`src/rtl/exe_mdu_pkg.sv`:
```
// exe_mdu_pkg: op codes, FSM encoding and iteration count shared by the HI/LO
// multiply/divide unit and its adder.
package exe_mdu_pkg;
  localparam int MDU_ITER = 32;
  localparam int MDU_AW   = 33;

  localparam logic [1:0] MDU_MULT  = 2'b00;
  localparam logic [1:0] MDU_MULTU = 2'b01;
  localparam logic [1:0] MDU_DIV   = 2'b10;
  localparam logic [1:0] MDU_DIVU  = 2'b11;

  typedef enum logic [2:0] {
    ST_IDLE = 3'd0,
    ST_PREP = 3'd1,
    ST_RUN  = 3'd2,
    ST_FIX  = 3'd3,
    ST_DONE = 3'd4
  } mdu_state_e;
endpackage

```
`src/rtl/mdu_addsub33.sv`:
```
// mdu_addsub33: 33-bit adder/subtractor shared by the multiply and divide steps.
// carry is the carry-out; on subtract it is high when x >= y (no borrow).
module mdu_addsub33
  import exe_mdu_pkg::*;
(
  input  logic [MDU_AW-1:0] x,
  input  logic [MDU_AW-1:0] y,
  input  logic              sub,
  output logic [MDU_AW-1:0] sum,
  output logic              carry
);
  logic [MDU_AW-1:0] y_eff;

  assign y_eff = sub ? ~y : y;
  assign {carry, sum} = {1'b0, x} + {1'b0, y_eff} + {{MDU_AW{1'b0}}, sub};
endmodule

```
`src/rtl/exe_mdu_ctrl.sv`:
```
// exe_mdu_ctrl: iterative MULT/MULTU/DIV/DIVU unit owning the HI/LO registers.
// Define EXE_MDU_DIV_EN to build the restoring-divide datapath.
module exe_mdu_ctrl
  import exe_mdu_pkg::*;
(
  input  logic        clk,
  input  logic        clrn,
  input  logic        start,
  input  logic [1:0]  op,
  input  logic [31:0] a,
  input  logic [31:0] b,
  input  logic        cancel,
  input  logic        hi_we,
  input  logic        lo_we,
  input  logic [31:0] wdata,
  output logic        stall,
  output logic        done,
  output logic        dz,
  output logic [31:0] hi,
  output logic [31:0] lo
);
  mdu_state_e  state, state_nx;
  logic [4:0]  cnt;
  logic [32:0] ph, md, ph_step;
  logic [31:0] pl, pl_step;
  logic        neg_q;
  logic [32:0] add_x, add_y, add_sum;
  logic        add_sub, add_co;
  logic        is_div, is_sgn, a_neg, b_neg, idle_or_done;
  logic [31:0] mag_a, mag_b, res_hi, res_lo;
  logic [63:0] prod;
`ifdef EXE_MDU_DIV_EN
  logic        div_r, neg_r, dz_r;
`endif

  function automatic logic [31:0] neg32(input logic [31:0] v);
    return ~v + 32'd1;
  endfunction

  function automatic logic [63:0] neg64(input logic [63:0] v);
    return ~v + 64'd1;
  endfunction

  assign is_div       = (op == MDU_DIV) || (op == MDU_DIVU);
  assign is_sgn       = (op == MDU_MULT) || (op == MDU_DIV);
  assign a_neg        = is_sgn & a[31];
  assign b_neg        = is_sgn & b[31];
  // 32-bit two's-complement negation also yields the right magnitude for 0x80000000.
  assign mag_a        = a_neg ? neg32(a) : a;
  assign mag_b        = b_neg ? neg32(b) : b;
  assign idle_or_done = (state == ST_IDLE) || (state == ST_DONE);

  always_ff @(posedge clk or negedge clrn) begin
    if (!clrn) state <= ST_IDLE;
    else       state <= state_nx;
  end

  always_comb begin
    state_nx = state;
    case (state)
      ST_IDLE: if (start) state_nx = ST_PREP;
`ifdef EXE_MDU_DIV_EN
      ST_PREP: state_nx = (is_div && (b == 32'd0)) ? ST_DONE : ST_RUN;
`else
      ST_PREP: state_nx = is_div ? ST_DONE : ST_RUN;
`endif
      ST_RUN:  if (cnt == 5'(MDU_ITER - 1)) state_nx = ST_FIX;
      ST_FIX:  state_nx = ST_DONE;
      ST_DONE: state_nx = start ? ST_PREP : ST_IDLE;
      default: state_nx = ST_IDLE;
    endcase
    if (cancel) state_nx = ST_IDLE;
  end

  always_comb begin
    stall = (start && idle_or_done) || (state inside {ST_PREP, ST_RUN, ST_FIX});
    done  = (state == ST_DONE);
`ifdef EXE_MDU_DIV_EN
    dz    = (state == ST_DONE) && dz_r;
`else
    dz    = 1'b0;
`endif
  end

  // Multiply adds md into the high half when the multiplier LSB is set; divide
  // trial-subtracts the divisor from the remainder shifted left by one dividend bit.
`ifdef EXE_MDU_DIV_EN
  assign add_sub = div_r;
  assign add_x   = div_r ? {ph[31:0], pl[31]} : ph;
  assign add_y   = (div_r || pl[0]) ? md : 33'd0;
`else
  assign add_sub = 1'b0;
  assign add_x   = ph;
  assign add_y   = pl[0] ? md : 33'd0;
`endif

  mdu_addsub33 u_addsub (
    .x     (add_x),
    .y     (add_y),
    .sub   (add_sub),
    .sum   (add_sum),
    .carry (add_co)
  );

  always_comb begin
    ph_step = {add_co, add_sum[32:1]};
    pl_step = {add_sum[0], pl[31:1]};
`ifdef EXE_MDU_DIV_EN
    if (div_r) begin
      ph_step = add_co ? add_sum : add_x;
      pl_step = {pl[30:0], add_co};
    end
`endif
  end

  assign prod = neg_q ? neg64({ph[31:0], pl}) : {ph[31:0], pl};

  always_comb begin
    {res_hi, res_lo} = prod;
`ifdef EXE_MDU_DIV_EN
    if (div_r) begin
      res_lo = neg_q ? neg32(pl) : pl;
      res_hi = neg_r ? neg32(ph[31:0]) : ph[31:0];
    end
`endif
  end

  // PREP boundary: operands become magnitudes; RUN boundary: one step per cycle.
  always_ff @(posedge clk) begin
    if (state == ST_PREP) begin
      ph    <= 33'd0;
      neg_q <= a_neg ^ b_neg;
`ifdef EXE_MDU_DIV_EN
      neg_r <= a_neg;
      pl    <= is_div ? mag_a : mag_b;
      md    <= {1'b0, is_div ? mag_b : mag_a};
`else
      pl    <= mag_b;
      md    <= {1'b0, mag_a};
`endif
    end else if (state == ST_RUN) begin
      ph <= ph_step;
      pl <= pl_step;
    end
  end

  // FIX boundary: signed results land in HI/LO unless the op is flushed.
  always_ff @(posedge clk or negedge clrn) begin
    if (!clrn) begin
      cnt <= 5'd0;
      hi  <= 32'd0;
      lo  <= 32'd0;
`ifdef EXE_MDU_DIV_EN
      dz_r  <= 1'b0;
      div_r <= 1'b0;
`endif
    end else begin
      if (state == ST_PREP)     cnt <= 5'd0;
      else if (state == ST_RUN) cnt <= cnt + 5'd1;
      if (state == ST_FIX && !cancel) begin
        hi <= res_hi;
        lo <= res_lo;
      end
      if (idle_or_done && hi_we) hi <= wdata;
      if (idle_or_done && lo_we) lo <= wdata;
`ifdef EXE_MDU_DIV_EN
      if (state == ST_PREP) begin
        dz_r  <= is_div && (b == 32'd0);
        div_r <= is_div;
      end
`endif
    end
  end
endmodule

```
`config.mk`:
```
export PLATFORM = ihp-sg13g2
export DESIGN_NAME = exe_mdu_ctrl
export DESIGN_NICKNAME = d
export VERILOG_FILES = /design/src/rtl/exe_mdu_pkg.sv /design/src/rtl/mdu_addsub33.sv /design/src/rtl/exe_mdu_ctrl.sv
export SDC_FILE = /design/constraint.sdc
export NUM_CORES = 1
export LEC_CHECK = 0
export ABC_AREA = 1
export BUFFER_PORTS_ARGS = -buffer_cell sg13g2_buf_1
export CORE_MARGIN = 25
export CORE_UTILIZATION = 40
export CTS_CLUSTER_SIZE = 7
export DETAILED_ROUTE_END_ITERATION = 8
export PLACE_DENSITY = 0.63
export SLEW_MARGIN = 5
export SYNTH_ARGS = -nofsm -noshare
export SYNTH_HDL_FRONTEND = slang
export SYNTH_HIERARCHICAL = 1
export SYNTH_SLANG_ARGS = --single-unit
```
`constraint.sdc`:
```
create_clock -name clk -period 4 [get_ports clk]
set_input_delay 0.8 -clock clk [delete_from_list [all_inputs] [get_ports clk]]
set_output_delay 0.8 -clock clk [all_outputs]
set_load 0.1 [all_outputs]
```
Yosys cells after proc, flatten, opt, wreduce, memory -nomap -nowiden
Cells that the tools add are included.
- bits in registers: 170
- input port bits: 104
- output and inout bits: 67
- word-level logic and storage cells: 62
- add/sub/neg operators: 5
- equal/unequal tests: 9
- multiplexer cells: 18
- bitwise operators: 6
- reduce and logical (&&, ||, !) cells: 16
- operators with widths (cell ; count):
    $mux 32 ; 9
    $add 32x1->32 const B ; 2
    $add 64x1->64 const B ; 1
    $mux 64 ; 1
    $not 32->32 ; 2
    $not 64->64 ; 1
    $add 33x32->34 ; 1
    $pmux 3 s5 ; 1
    $mux 3 ; 4
    $mux 5 ; 2
    $eq 3x2->1 const B ; 2
    $ne 3x3->1 const B ; 2
    $reduce_bool 2->1 ; 3
    $add 5x1->5 const B ; 1
    $eq 5x5->1 const B ; 1
    $eq 2x2->1 const B ; 2
    $logic_and 1x1->1 ; 4
    $logic_or 1x1->1 ; 4
    $eq 3x1->1 const B ; 1
    $eq 3x3->1 const B ; 1
    $logic_not 3->1 ; 1
    $reduce_bool 3->1 ; 1
    $and 1x1->1 ; 2
    $logic_not 2->1 ; 1
    4 further kinds ; 4

Longest topological paths before layout
Gate-level depths: netlist (run 1).
- depth in word-level cells: 5
- depth in mapped cells: 36
- depth with buffers taken out: 34

Hierarchy
The synthesis (run 1) kept the hierarchy.
- by module, submodules not included (module ; times used ; cells an instance ; area an instance (um^2) ; sequential area each (um^2)):
    exe_mdu_ctrl ; 1 ; 1251 ; 17871.2 ; 8328.1
    mdu_addsub33 ; 1 ; 379 ; 3434.6 ; 0.0

Least setup slack after synthesis (run 1)
OpenSTA, ideal clock, no wires.
- path type: input port to flip-flop
- start point: input port b[2]
- end point: register pl[31]
- setup time: 0.124 ns
- arrival: 2.538 ns
- required time: 3.876 ns
- path slack: 1.337 ns
- stages on the path: 19
- path buffers: 0
- cell sequence: inv_1 -> nand4_1 -> nor2_1 -> nand2b_1 -> nor2_1 -> nand3b_1 -> nor2_1 -> nand2b_1 -> nor2_2 -> nand2b_2 -> nor3_1 -> nand2b_2 -> nor2b_2 -> nand2_2 -> nor2_1 -> nand3_1 -> o21ai_1 -> nand2_1 -> a21oi_1
- word-level cells in the longest chain between the ends: 4
- ends and longest elaborated chain (item ; RTL line ; RTL):
    from (decl) ; exe_mdu_ctrl.sv:11 ; input logic [31:0] b,
    $not 32->32 ; exe_mdu_ctrl.sv:37 ; return ~v + 32'd1;
    $add 32x1->32 ; exe_mdu_ctrl.sv:37 ;
    $mux 32 ; exe_mdu_ctrl.sv:50 ; assign mag_b = b_neg ? neg32(b) : b;
    $mux 32 ; exe_mdu_ctrl.sv:130 ; if (state == ST_PREP) begin
    to (signal assigned) ; exe_mdu_ctrl.sv:138 ; pl <= mag_b;
    to (signal assigned) ; exe_mdu_ctrl.sv:143 ; pl <= pl_step;
    to (decl) ; exe_mdu_ctrl.sv:25 ; logic [31:0] pl, pl_step;
Every way passes these cells.
A chain may end at the register's enable or synchronous reset.

Worst setup path in the final report (run 1)
- start point: input port b[0]
- end point: register pl[30]
The elaborated chain is that of the path after synthesis.

==> impl_metrics.ini, run 1 <==
[run_status]
status = complete, but fails checks
violations = max-fanout violations

[final_layout]
fillerInstances = 3196
final_nets = 2087
finalNonFillerCells = 1991
n_antenna_cell = 0
drive_above_1_share_pct = 6.328
syn_to_final_growth_pct = 17.16

[place]
place_congestion = 0.5519
pre_cts_ws_ns = 0.8101
dpl.cell_count = 1932
port_buffers = 169
place_hpwl_um = 39770

[clock_tree]
cts_sinks = 170
cts_made_buffers = 49
clk-insertion-delay-late_ns = 0.39
post_cts_resized = 0
clk_pin_slew_ns = 0.03
post-cts-setup-buffers = 0
cts.hold.buffers_added = 0
cts-root-buf = buf_8
cts.path.max_buffers = 3
htreeDepth = 5
cts_tree = built

[sta]
drv_fanout = 1
rsz0062_at_grt = no
finalHoldViolCount = 0
worst_pin_slew_ns = 0.4865
fin_hold_ws_ns = 0.2867
slew_headroom_pct = 80.60
clock_skew_ns = 0.02934
finalMaxSlewViolations = 0
fmax_mhz = 355.5
layout_setup_ws_ns = 1.187
final.setup.tns_ns = 0
fin_crit_sh_pct = 70.32
finalSetupViolCount = 0
fin_crit_ns = 2.813

[synth]
yosys.area.top_type = dfrbpq_1
syn_inst = 1630
ys_top_cells_by_area = dfrbpq_1 (39%), o21ai_1 (9.4%), xnor2_1 (8.0%), nand2_1 (6.6%), nor2_1 (6.2%)
yosysSeqAreaShare_pct = 39.09
synthTopCellsByCount = inv_1 (232), o21ai_1 (221), nand2_1 (195)
synth_cell_type_count = 33
synth-main-ff-cell = dfrbpq_1
yosys_register_bits = 170
synth_most_common_cell = inv_1
yosysWarnings = 4
netlist_area_sq_mm = 0.02131
yosysTopAreaCellShare_pct = 39.09
syn_area_per_cell_sq_um = 13.07

[floorplan]
die_h_um = 280.8
coreArea_sq_mm = 0.05215
dieArea_sq_mm = 0.07885
initial_utilization_pct = 40.86
nWellTaps = 0
die_w_um = 280.8
pin_count = 171
rows = 60

[min_path]
whs_endpoint = add_x[32]
min_path_cells = 2
min_from = add_x[32]
hold_path.class = reg2reg

[worst_setup_path]
cp_max_fo = 7
r2r_start = pl[3]
cp_data_required_time_ns = 4.25
r2r-end = hi[28]
worst_setup_path_start_kind = input pin
worstSetupEndpointType = flop
rrSetupSlack_ns = 1.27
r2r_cells = 16
crit_arrival_ns = 3.07
crit_type = in2reg

[pwr]
vdd_drop_max_v = 0.007118
cellPowerDensity_mw_per_mm2 = 301.2
power_leakage_uw = 1.811

[routing]
wl_per_cell_um = 23.87
drt-initial-drc-count = 526
drtPass1Iterations = 5
drcViolationCount = 0
routed_wirelength_um = 47520
routed_via_density = 5.642
postRouteAntennaNets = 0
via_count = 11234

[global_route]
antenna_found_initial = 0
grt_pass1_vias = 11361
grt_max_degree = 34
grt_pass1_wl_um = 73070
gr-total-overflow = 0
track_usage_pct = 7.757

[run]
max-cap-violations = 0
## worst max-delay path, stage by stage
cell	delay, ns
buf_1	0.09
inv_1	0.06
nand4_1	0.13
nor2_1	0.11
nand2b_1	0.10
nor2_1	0.11
nand3b_1	0.12
nor2_1	0.10
nand2b_1	0.10
nor2_2	0.09
nand2b_2	0.07
nor3_1	0.16
nand2b_2	0.12
nor2b_2	0.10
nand2_2	0.07
nor2_1	0.24
nand3_1	0.22
nand2_1	0.08
nand2_1	0.06
nand3_1	0.05
nand2_1	0.05
nand2_1	0.03
## metal layers
layer,GRT usage [%],vias up,routed length [um]
Metal1,-,6017,-
Metal3,13.45,218,22790
Metal5,0,-,5
Metal2,17.70,4997,23140
Metal4,0.2884,2,1590
## how the worst max path moves through the flow
stage / start / endpoint / slack, ns / depth (start not counted)
detailed placement: b[0] / pl[31] / 0.81 / 20
global route: b[0] / pl[30] / 0.89 / 22
floorplan: b[2] / pl[31] / 1.34 / 19
global placement: b[0] / pl[31] / 0.94 / 20
finish: b[0] / pl[30] / 1.19 / 22
CTS: b[0] / pl[31] / 1.20 / 20
## cell families after synthesis
kind of cell / Yosys count / synth area share [%]
AND/OR/NAND/NOR: 582 / 22.72
AO/OA/AOI/OAI: 404 / 17.92
buffers and inverters: 306 / 8.891
flip-flops: 170 / 39.09
XOR/XNOR: 166 / 11.31
other: 2 / 0.06813
## flip-flops by register name, summed over array words and instances (netlist names)
signal and flops:
add_x 33, cnt 5, hi 32, lo 32, md 32, neg_q 1
pl 32, state 3
## through the flow
stage | util, % | power (uW) | cell area [sq um]
after floorplan | - | 5155 | 22030
after global placement | 44.89 | 5717 | 23410
after detailed placement | 44.89 | 5758 | 23410
after CTS | 47.87 | 7540 | 24960
after global routing | 47.87 | 7936 | 24960
final | 47.87 | 7519 | 24960
## power by group
group / internal, uW / total, uW / switching (uW)
sequential: 2880 / 3100 / 214
clock: 1190 / 1780 / 582
combinational: 816 / 2640 / 1830
total: 4890 / 7520 / 2620
## cells in the final DEF, fill, tap and decap left out, types with 7 or more instances in the layout
| master | n |
|---|---|
| dfrbpq_1 | 170 |
| tiehi | 98 |
| o21ai_1 | 221 |
| buf_8 | 33 |
| nand3_1 | 54 |
| nand2_1 | 195 |
| a22oi_1 | 65 |
| buf_1 | 276 |
| a21oi_1 | 110 |
| buf_16 | 16 |
| nor2b_1 | 7 |
| nand2_2 | 58 |
| inv_1 | 242 |
| nand4_1 | 12 |
| xnor2_1 | 117 |
| nor3_1 | 16 |
| nor2_1 | 183 |
| nand2b_1 | 20 |
| xor2_1 | 49 |
| nand3b_1 | 8 |
## area by class of cell
class	instances	area, sq um	share of cell area, %
multi-input cells	1152	11070	44.35
flip-flops and latches	170	8328	33.36
repair buffers	276	2003	8.024
clock buffers	49	1504	6.025
inverters	233	1270	5.088
tie cells	101	733.0	2.936
clock inverters	10	54.43	0.2180
Note: power is estimated with default switching activity, not from simulation.
==> run 2: changes to the inputs <==
Clock period 4 ns to 2.6 ns, I/O delays scaled along.
==> impl_metrics.ini, run 2 (same netlist as run 1, synthesis figures left out) <==
[global_route]
track_usage_pct = 7.952
grt_max_degree = 34
antenna_found_initial = 0
grt_pass1_vias = 11551
gr-total-overflow = 0
grt_pass1_wl_um = 74780

[worst_setup_path]
cp_data_required_time_ns = 2.85
cp_max_fo = 3
crit_top_cell = nand2_2
worst_setup_path_start_kind = flop
worstSetupEndpointType = flop
slowest_delay_ns = 0.21
startpoint = pl[0]
crit_type = reg2reg
slowest_stage = dfrbpq_2
rrSetupSlack_ns = 0.01
crit_arrival_ns = 2.84
critPathTopFamily = simple AND/OR/NAND/NOR gates
r2r_start = pl[0]
r2r-end = hi[28]
crit_path_cell_trace = nor2_2 -> nand4_1 -> nor3_2 -> nand4_1 -> nor3_2 -> nand3_1 -> nor3_2 -> buf_1 -> inv_2 -> nor2_2 -> nand2_2 -> nand2_2 -> nand4_1 -> buf_4 -> nor3_2 -> nand2_2 -> nand2_2 -> nand3_1 -> nand2_2
cp_num_buf_inv = 3
r2r_cells = 19

[sta]
clock_skew_ns = 0.01835
fin_crit_ns = 2.590
worst_pin_slew_ns = 0.5079
fin_crit_sh_pct = 99.60
slew_headroom_pct = 79.74
finalSetupViolCount = 0
final.setup.tns_ns = 0
rsz0062_at_grt = yes
drv_fanout = 1
fmax_mhz = 386.2
finalHoldViolCount = 0
finalMaxSlewViolations = 0

[floorplan]
dieArea_sq_mm = 0.07885
die_w_um = 280.8
die_h_um = 280.8
initial_utilization_pct = 40.86
rows = 60
coreArea_sq_mm = 0.05215
nWellTaps = 0
pin_count = 171

[min_path]
whs_endpoint = add_x[32]
hold_path.class = reg2reg
min_from = add_x[32]
min_path_cells = 2

[clock_tree]
cts_made_buffers = 49
cts_sinks = 170
clk-insertion-delay-late_ns = 0.38
cts-root-buf = buf_8
cts.hold.buffers_added = 0
clk_pin_slew_ns = 0.03
cts_tree = built
htreeDepth = 5
cts.path.max_buffers = 3

[pwr]
p_int_uw = 7682
vdd_drop_max_v = 0.006723
p_sw_share_pct = 35.10
cellPowerDensity_mw_per_mm2 = 459.8
power.total_uw = 11840
power_leakage_uw = 1.760
p_comb_share_pct = 36.7
p_seq_share_pct = 40.3
p_clk_share_pct = 23.1
p_sw_uw = 4156

[routing]
postRouteAntennaNets = 0
routed_wirelength_um = 49950
drt-initial-drc-count = 651
wl_per_cell_um = 23.98
via_count = 11712
drtPass1Iterations = 4
drcViolationCount = 0
routed_via_density = 5.623

[final_layout]
final_common_cell = buf_1
drive_above_1_share_pct = 7.441
final_cell_mix = buf_1 (358), inv_1 (237), o21ai_1 (221)
multi_input_area_sq_mm = 0.01113
fillerInstances = 3206
fin_util_pct = 49.38
regArea_sq_mm = 0.008330
final_nets = 2179
largest_reg_flops = 33
final_cell_area_sq_mm = 0.02575
n_antenna_cell = 0
syn_to_final_growth_pct = 20.84

[place]
place_hpwl_um = 40550
port_buffers = 169
place_congestion = 0.5484
place_area_sq_mm = 0.02364

[run]
max-cap-violations = 0

[run_status]
status = complete, but fails checks
violations = max-fanout violations
-- run 2: changes by cell type in the layout (fill, tap and decap cells not counted), moves of 2 or more --
cell / before / now
nand2_2: 58 / 67
buf_1: 276 / 358
inv_2: 1 / 6
buf_2: 0 / 7
inv_1: 242 / 237
nand2_1: 195 / 186
buf_8: 33 / 35
a21oi_2: 1 / 3
a21oi_1: 110 / 108
-- run 2: per-layer routing --
layer	wire length, um	track usage (%)	vias up
Metal5	23	0	-
Metal4	1883	0.06408	2
Metal3	23200	13.53	289
Metal2	24840	18.69	5217
Metal1	-	-	6204
-- run 2: cell type report --
cell class / instances / area share (%)
clock buffers: 49 / 5.841
clock inverters: 10 / 0.2114
inverters: 233 / 4.968
multi-input cells: 1152 / 43.21
flip-flops and latches: 170 / 32.35
tie cells: 101 / 2.847
repair buffers: 368 / 10.58
-- run 2: worst register-to-register path, delay by kind of cell, from the launching register on --
kind                   cells  stage delay, ns
buffers and inverters      3            0.27
flip-flops                 1            0.21
AND/OR/NAND/NOR           16            2.01
-- run 2: worst max path at each step --
stage / slack [ns] / depth (start not counted) / endpoint
after floorplan: 0.22 / 19 / pl[31]
after global placement: -0.08 / 20 / pl[31]
after detailed placement: -0.18 / 20 / pl[31]
after CTS: 0.07 / 17 / hi[28]
after global routing: -0.18 / 32 / add_x[0]
final: 0.01 / 19 / hi[28]
-- run 2: power groups by stage --
| stage | clock [uW] | sequential [uW] | combinational [uW] |
|---|---|---|---|
| 3_5_place_dp | 0 | 4800 | 4100 |
| 3_3_place_gp | 0 | 4790 | 4040 |
| 2_1_floorplan | 0 | 5480 | 2450 |
| 5_1_grt | 2870 | 4830 | 4780 |
| 6_report | 2730 | 4770 | 4340 |
| 4_1_cts | 2760 | 4770 | 4120 |
-- run 2: metrics by stage --
stage,hold slack (ns),setup WS [ns],std cells
5_1_grt,0.2872,-0.1792,2083
3_3_place_gp,0.2743,-0.07903,1963
6_report,0.2870,0.01040,2083
3_5_place_dp,0.2825,-0.1812,1963
4_1_cts,0.2899,0.06632,2022
2_1_floorplan,0.2646,0.2172,1729
-- run 2: what timing repair did --
item / CTS / global route
resized for setup: 0 / 24
setup buffers: 0 / 62
setup endpoints to repair: 0 / 35
==> run 3: changes to the inputs <==
Settings changed: PLACE_DENSITY 0.63 to unset, PLACE_DENSITY_LB_ADDON set to 0.05, SETUP_SLACK_MARGIN set to 0.15.
==> impl_metrics.ini, run 3 (same netlist as run 1, synthesis figures left out) <==
[global_route]
grt_max_degree = 34
track_usage_pct = 8.136
grt_pass1_vias = 11581
gr-total-overflow = 0
grt_pass1_wl_um = 76030
antenna_found_initial = 0

[sta]
fmax_mhz = 396.5
fin_hold_ws_ns = 0.2919
finalMaxSlewViolations = 0
layout_setup_ws_ns = 0.07820
drv_fanout = 1
worst_pin_slew_ns = 0.4966
finalSetupViolCount = 0
fin_crit_sh_pct = 96.99
fin_crit_ns = 2.522
final.setup.tns_ns = 0
clock_skew_ns = 0.01635
rsz0062_at_grt = yes
finalHoldViolCount = 0
slew_headroom_pct = 80.19

[floorplan]
dieArea_sq_mm = 0.07885
pin_count = 171
nWellTaps = 0
rows = 60
die_w_um = 280.8
die_h_um = 280.8
coreArea_sq_mm = 0.05215
initial_utilization_pct = 40.86

[clock_tree]
clk_pin_slew_ns = 0.03
cts_sinks = 170
htreeDepth = 5
clk-insertion-delay-late_ns = 0.38
cts_tree = built
cts_made_buffers = 49
cts-root-buf = buf_8
cts.path.max_buffers = 3
cts.hold.buffers_added = 0

[final_layout]
n_antenna_cell = 0
fillerInstances = 3209
fin_util_pct = 49.41
final_nets = 2182
final_common_cell = buf_1
final_cell_mix = buf_1 (360), inv_1 (236), o21ai_1 (221)
syn_to_final_growth_pct = 20.91
final_cell_area_sq_mm = 0.02576
drive_above_1_share_pct = 7.526
largest_reg_flops = 33

[pwr]
power_leakage_uw = 1.759
cellPowerDensity_mw_per_mm2 = 454.6
vdd_drop_max_v = 0.01168

[place]
place_area_sq_mm = 0.02370
pre_cts_ws_ns = -0.02362
port_buffers = 169
place_hpwl_um = 41570
place_congestion = 0.5293

[routing]
routed_wirelength_um = 50220
wl_metal2_um = 25440
via_count = 11384
routed_via_density = 5.457
wl_metal4_um = 1275
drt-initial-drc-count = 535
wl_per_cell_um = 24.07
dr_wl_metal3_um = 23500
top_layer = Metal4
drcViolationCount = 0
postRouteAntennaNets = 0
drtPass1Iterations = 5

[worst_setup_path]
crit_type = reg2reg
r2r_cells = 26
cp_max_fo = 3
rrSetupSlack_ns = 0.08
r2r-end = lo[13]
crit_arrival_ns = 2.77
worstSetupEndpointType = flop
cp_data_required_time_ns = 2.85
worst_setup_path_start_kind = flop
r2r_start = pl[1]

[min_path]
min_from = md[29]
min_path_cells = 2
hold_path.class = reg2reg
whs_endpoint = md[29]

[run]
max-cap-violations = 0

[run_status]
status = complete, but fails checks
violations = max-fanout violations
[run 3: changes by cell type in the layout (fill, tap and decap cells not counted), sizes merged]
cell | before | now
buf | 417 | 420
[run 3: critical path, stage by stage, from the launching register on]
cell      delay [ns]
dfrbpq_2        0.18
nor2_2          0.08
nand4_1         0.16
nor3_2          0.15
nand4_1         0.14
buf_2           0.12
buf_1           0.07
buf_1           0.06
buf_1           0.07
buf_1           0.08
buf_1           0.07
buf_1           0.07
buf_1           0.07
buf_1           0.06
buf_1           0.06
buf_1           0.07
buf_1           0.06
buf_1           0.06
buf_1           0.07
buf_1           0.06
buf_1           0.06
buf_1           0.06
buf_1           0.08
o21ai_1         0.14
o21ai_1         0.08
xnor2_1         0.11
o21ai_1         0.08
[run 3: metal layers]
layer / vias to the layer above / global-route usage (%)
Metal1: 6214 / -
Metal2: 4988 / 18.77
Metal3: 182 / 14.09
Metal4: 0 / 0.1175
Metal5: - / 0
[run 3: what timing repair did]
item,4_1_cts,5_1_grt
endpoints found under the hold margin,0,0
setup buffers,1,57
pin swaps,0,33
resized for setup,0,24
endpoints found under the setup margin,2,37
[run 3: stage by stage]
step | power [uW] | instances
final | 11710 | 2086
after global routing | 12410 | 2086
after CTS | 11690 | 2029
after detailed placement | 8919 | 1969
after global placement | 8893 | 1969
after floorplan | 7930 | 1729
[run 3: cell type report]
class / instances / area [sq um] / area share [%]
repair buffers: 371 / 2732 / 10.61
clock buffers: 49 / 1504 / 5.838
multi-input cells: 1152 / 11130 / 43.19
flip-flops and latches: 170 / 8332 / 32.34
inverters: 233 / 1281 / 4.972
tie cells: 101 / 733.0 / 2.845
clock inverters: 10 / 54.43 / 0.2113
[run 3: how the worst max path moves through the flow]
stage,start,end,slack [ns]
final,pl[1],lo[13],0.08
after global routing,pl[1],lo[13],-0.06
after CTS,pl[0],add_x[31],0.16
after detailed placement,b[2],pl[29],-0.02
after global placement,b[2],pl[29],0.02
after floorplan,b[2],pl[31],0.22
[run 3: report_power, final]
group / switching [uW] / total, uW / internal, uW
combinational: 2860 / 4210 / 1350
clock: 906 / 2740 / 1840
sequential: 323 / 4760 / 4440
total: 4090 / 11700 / 7620
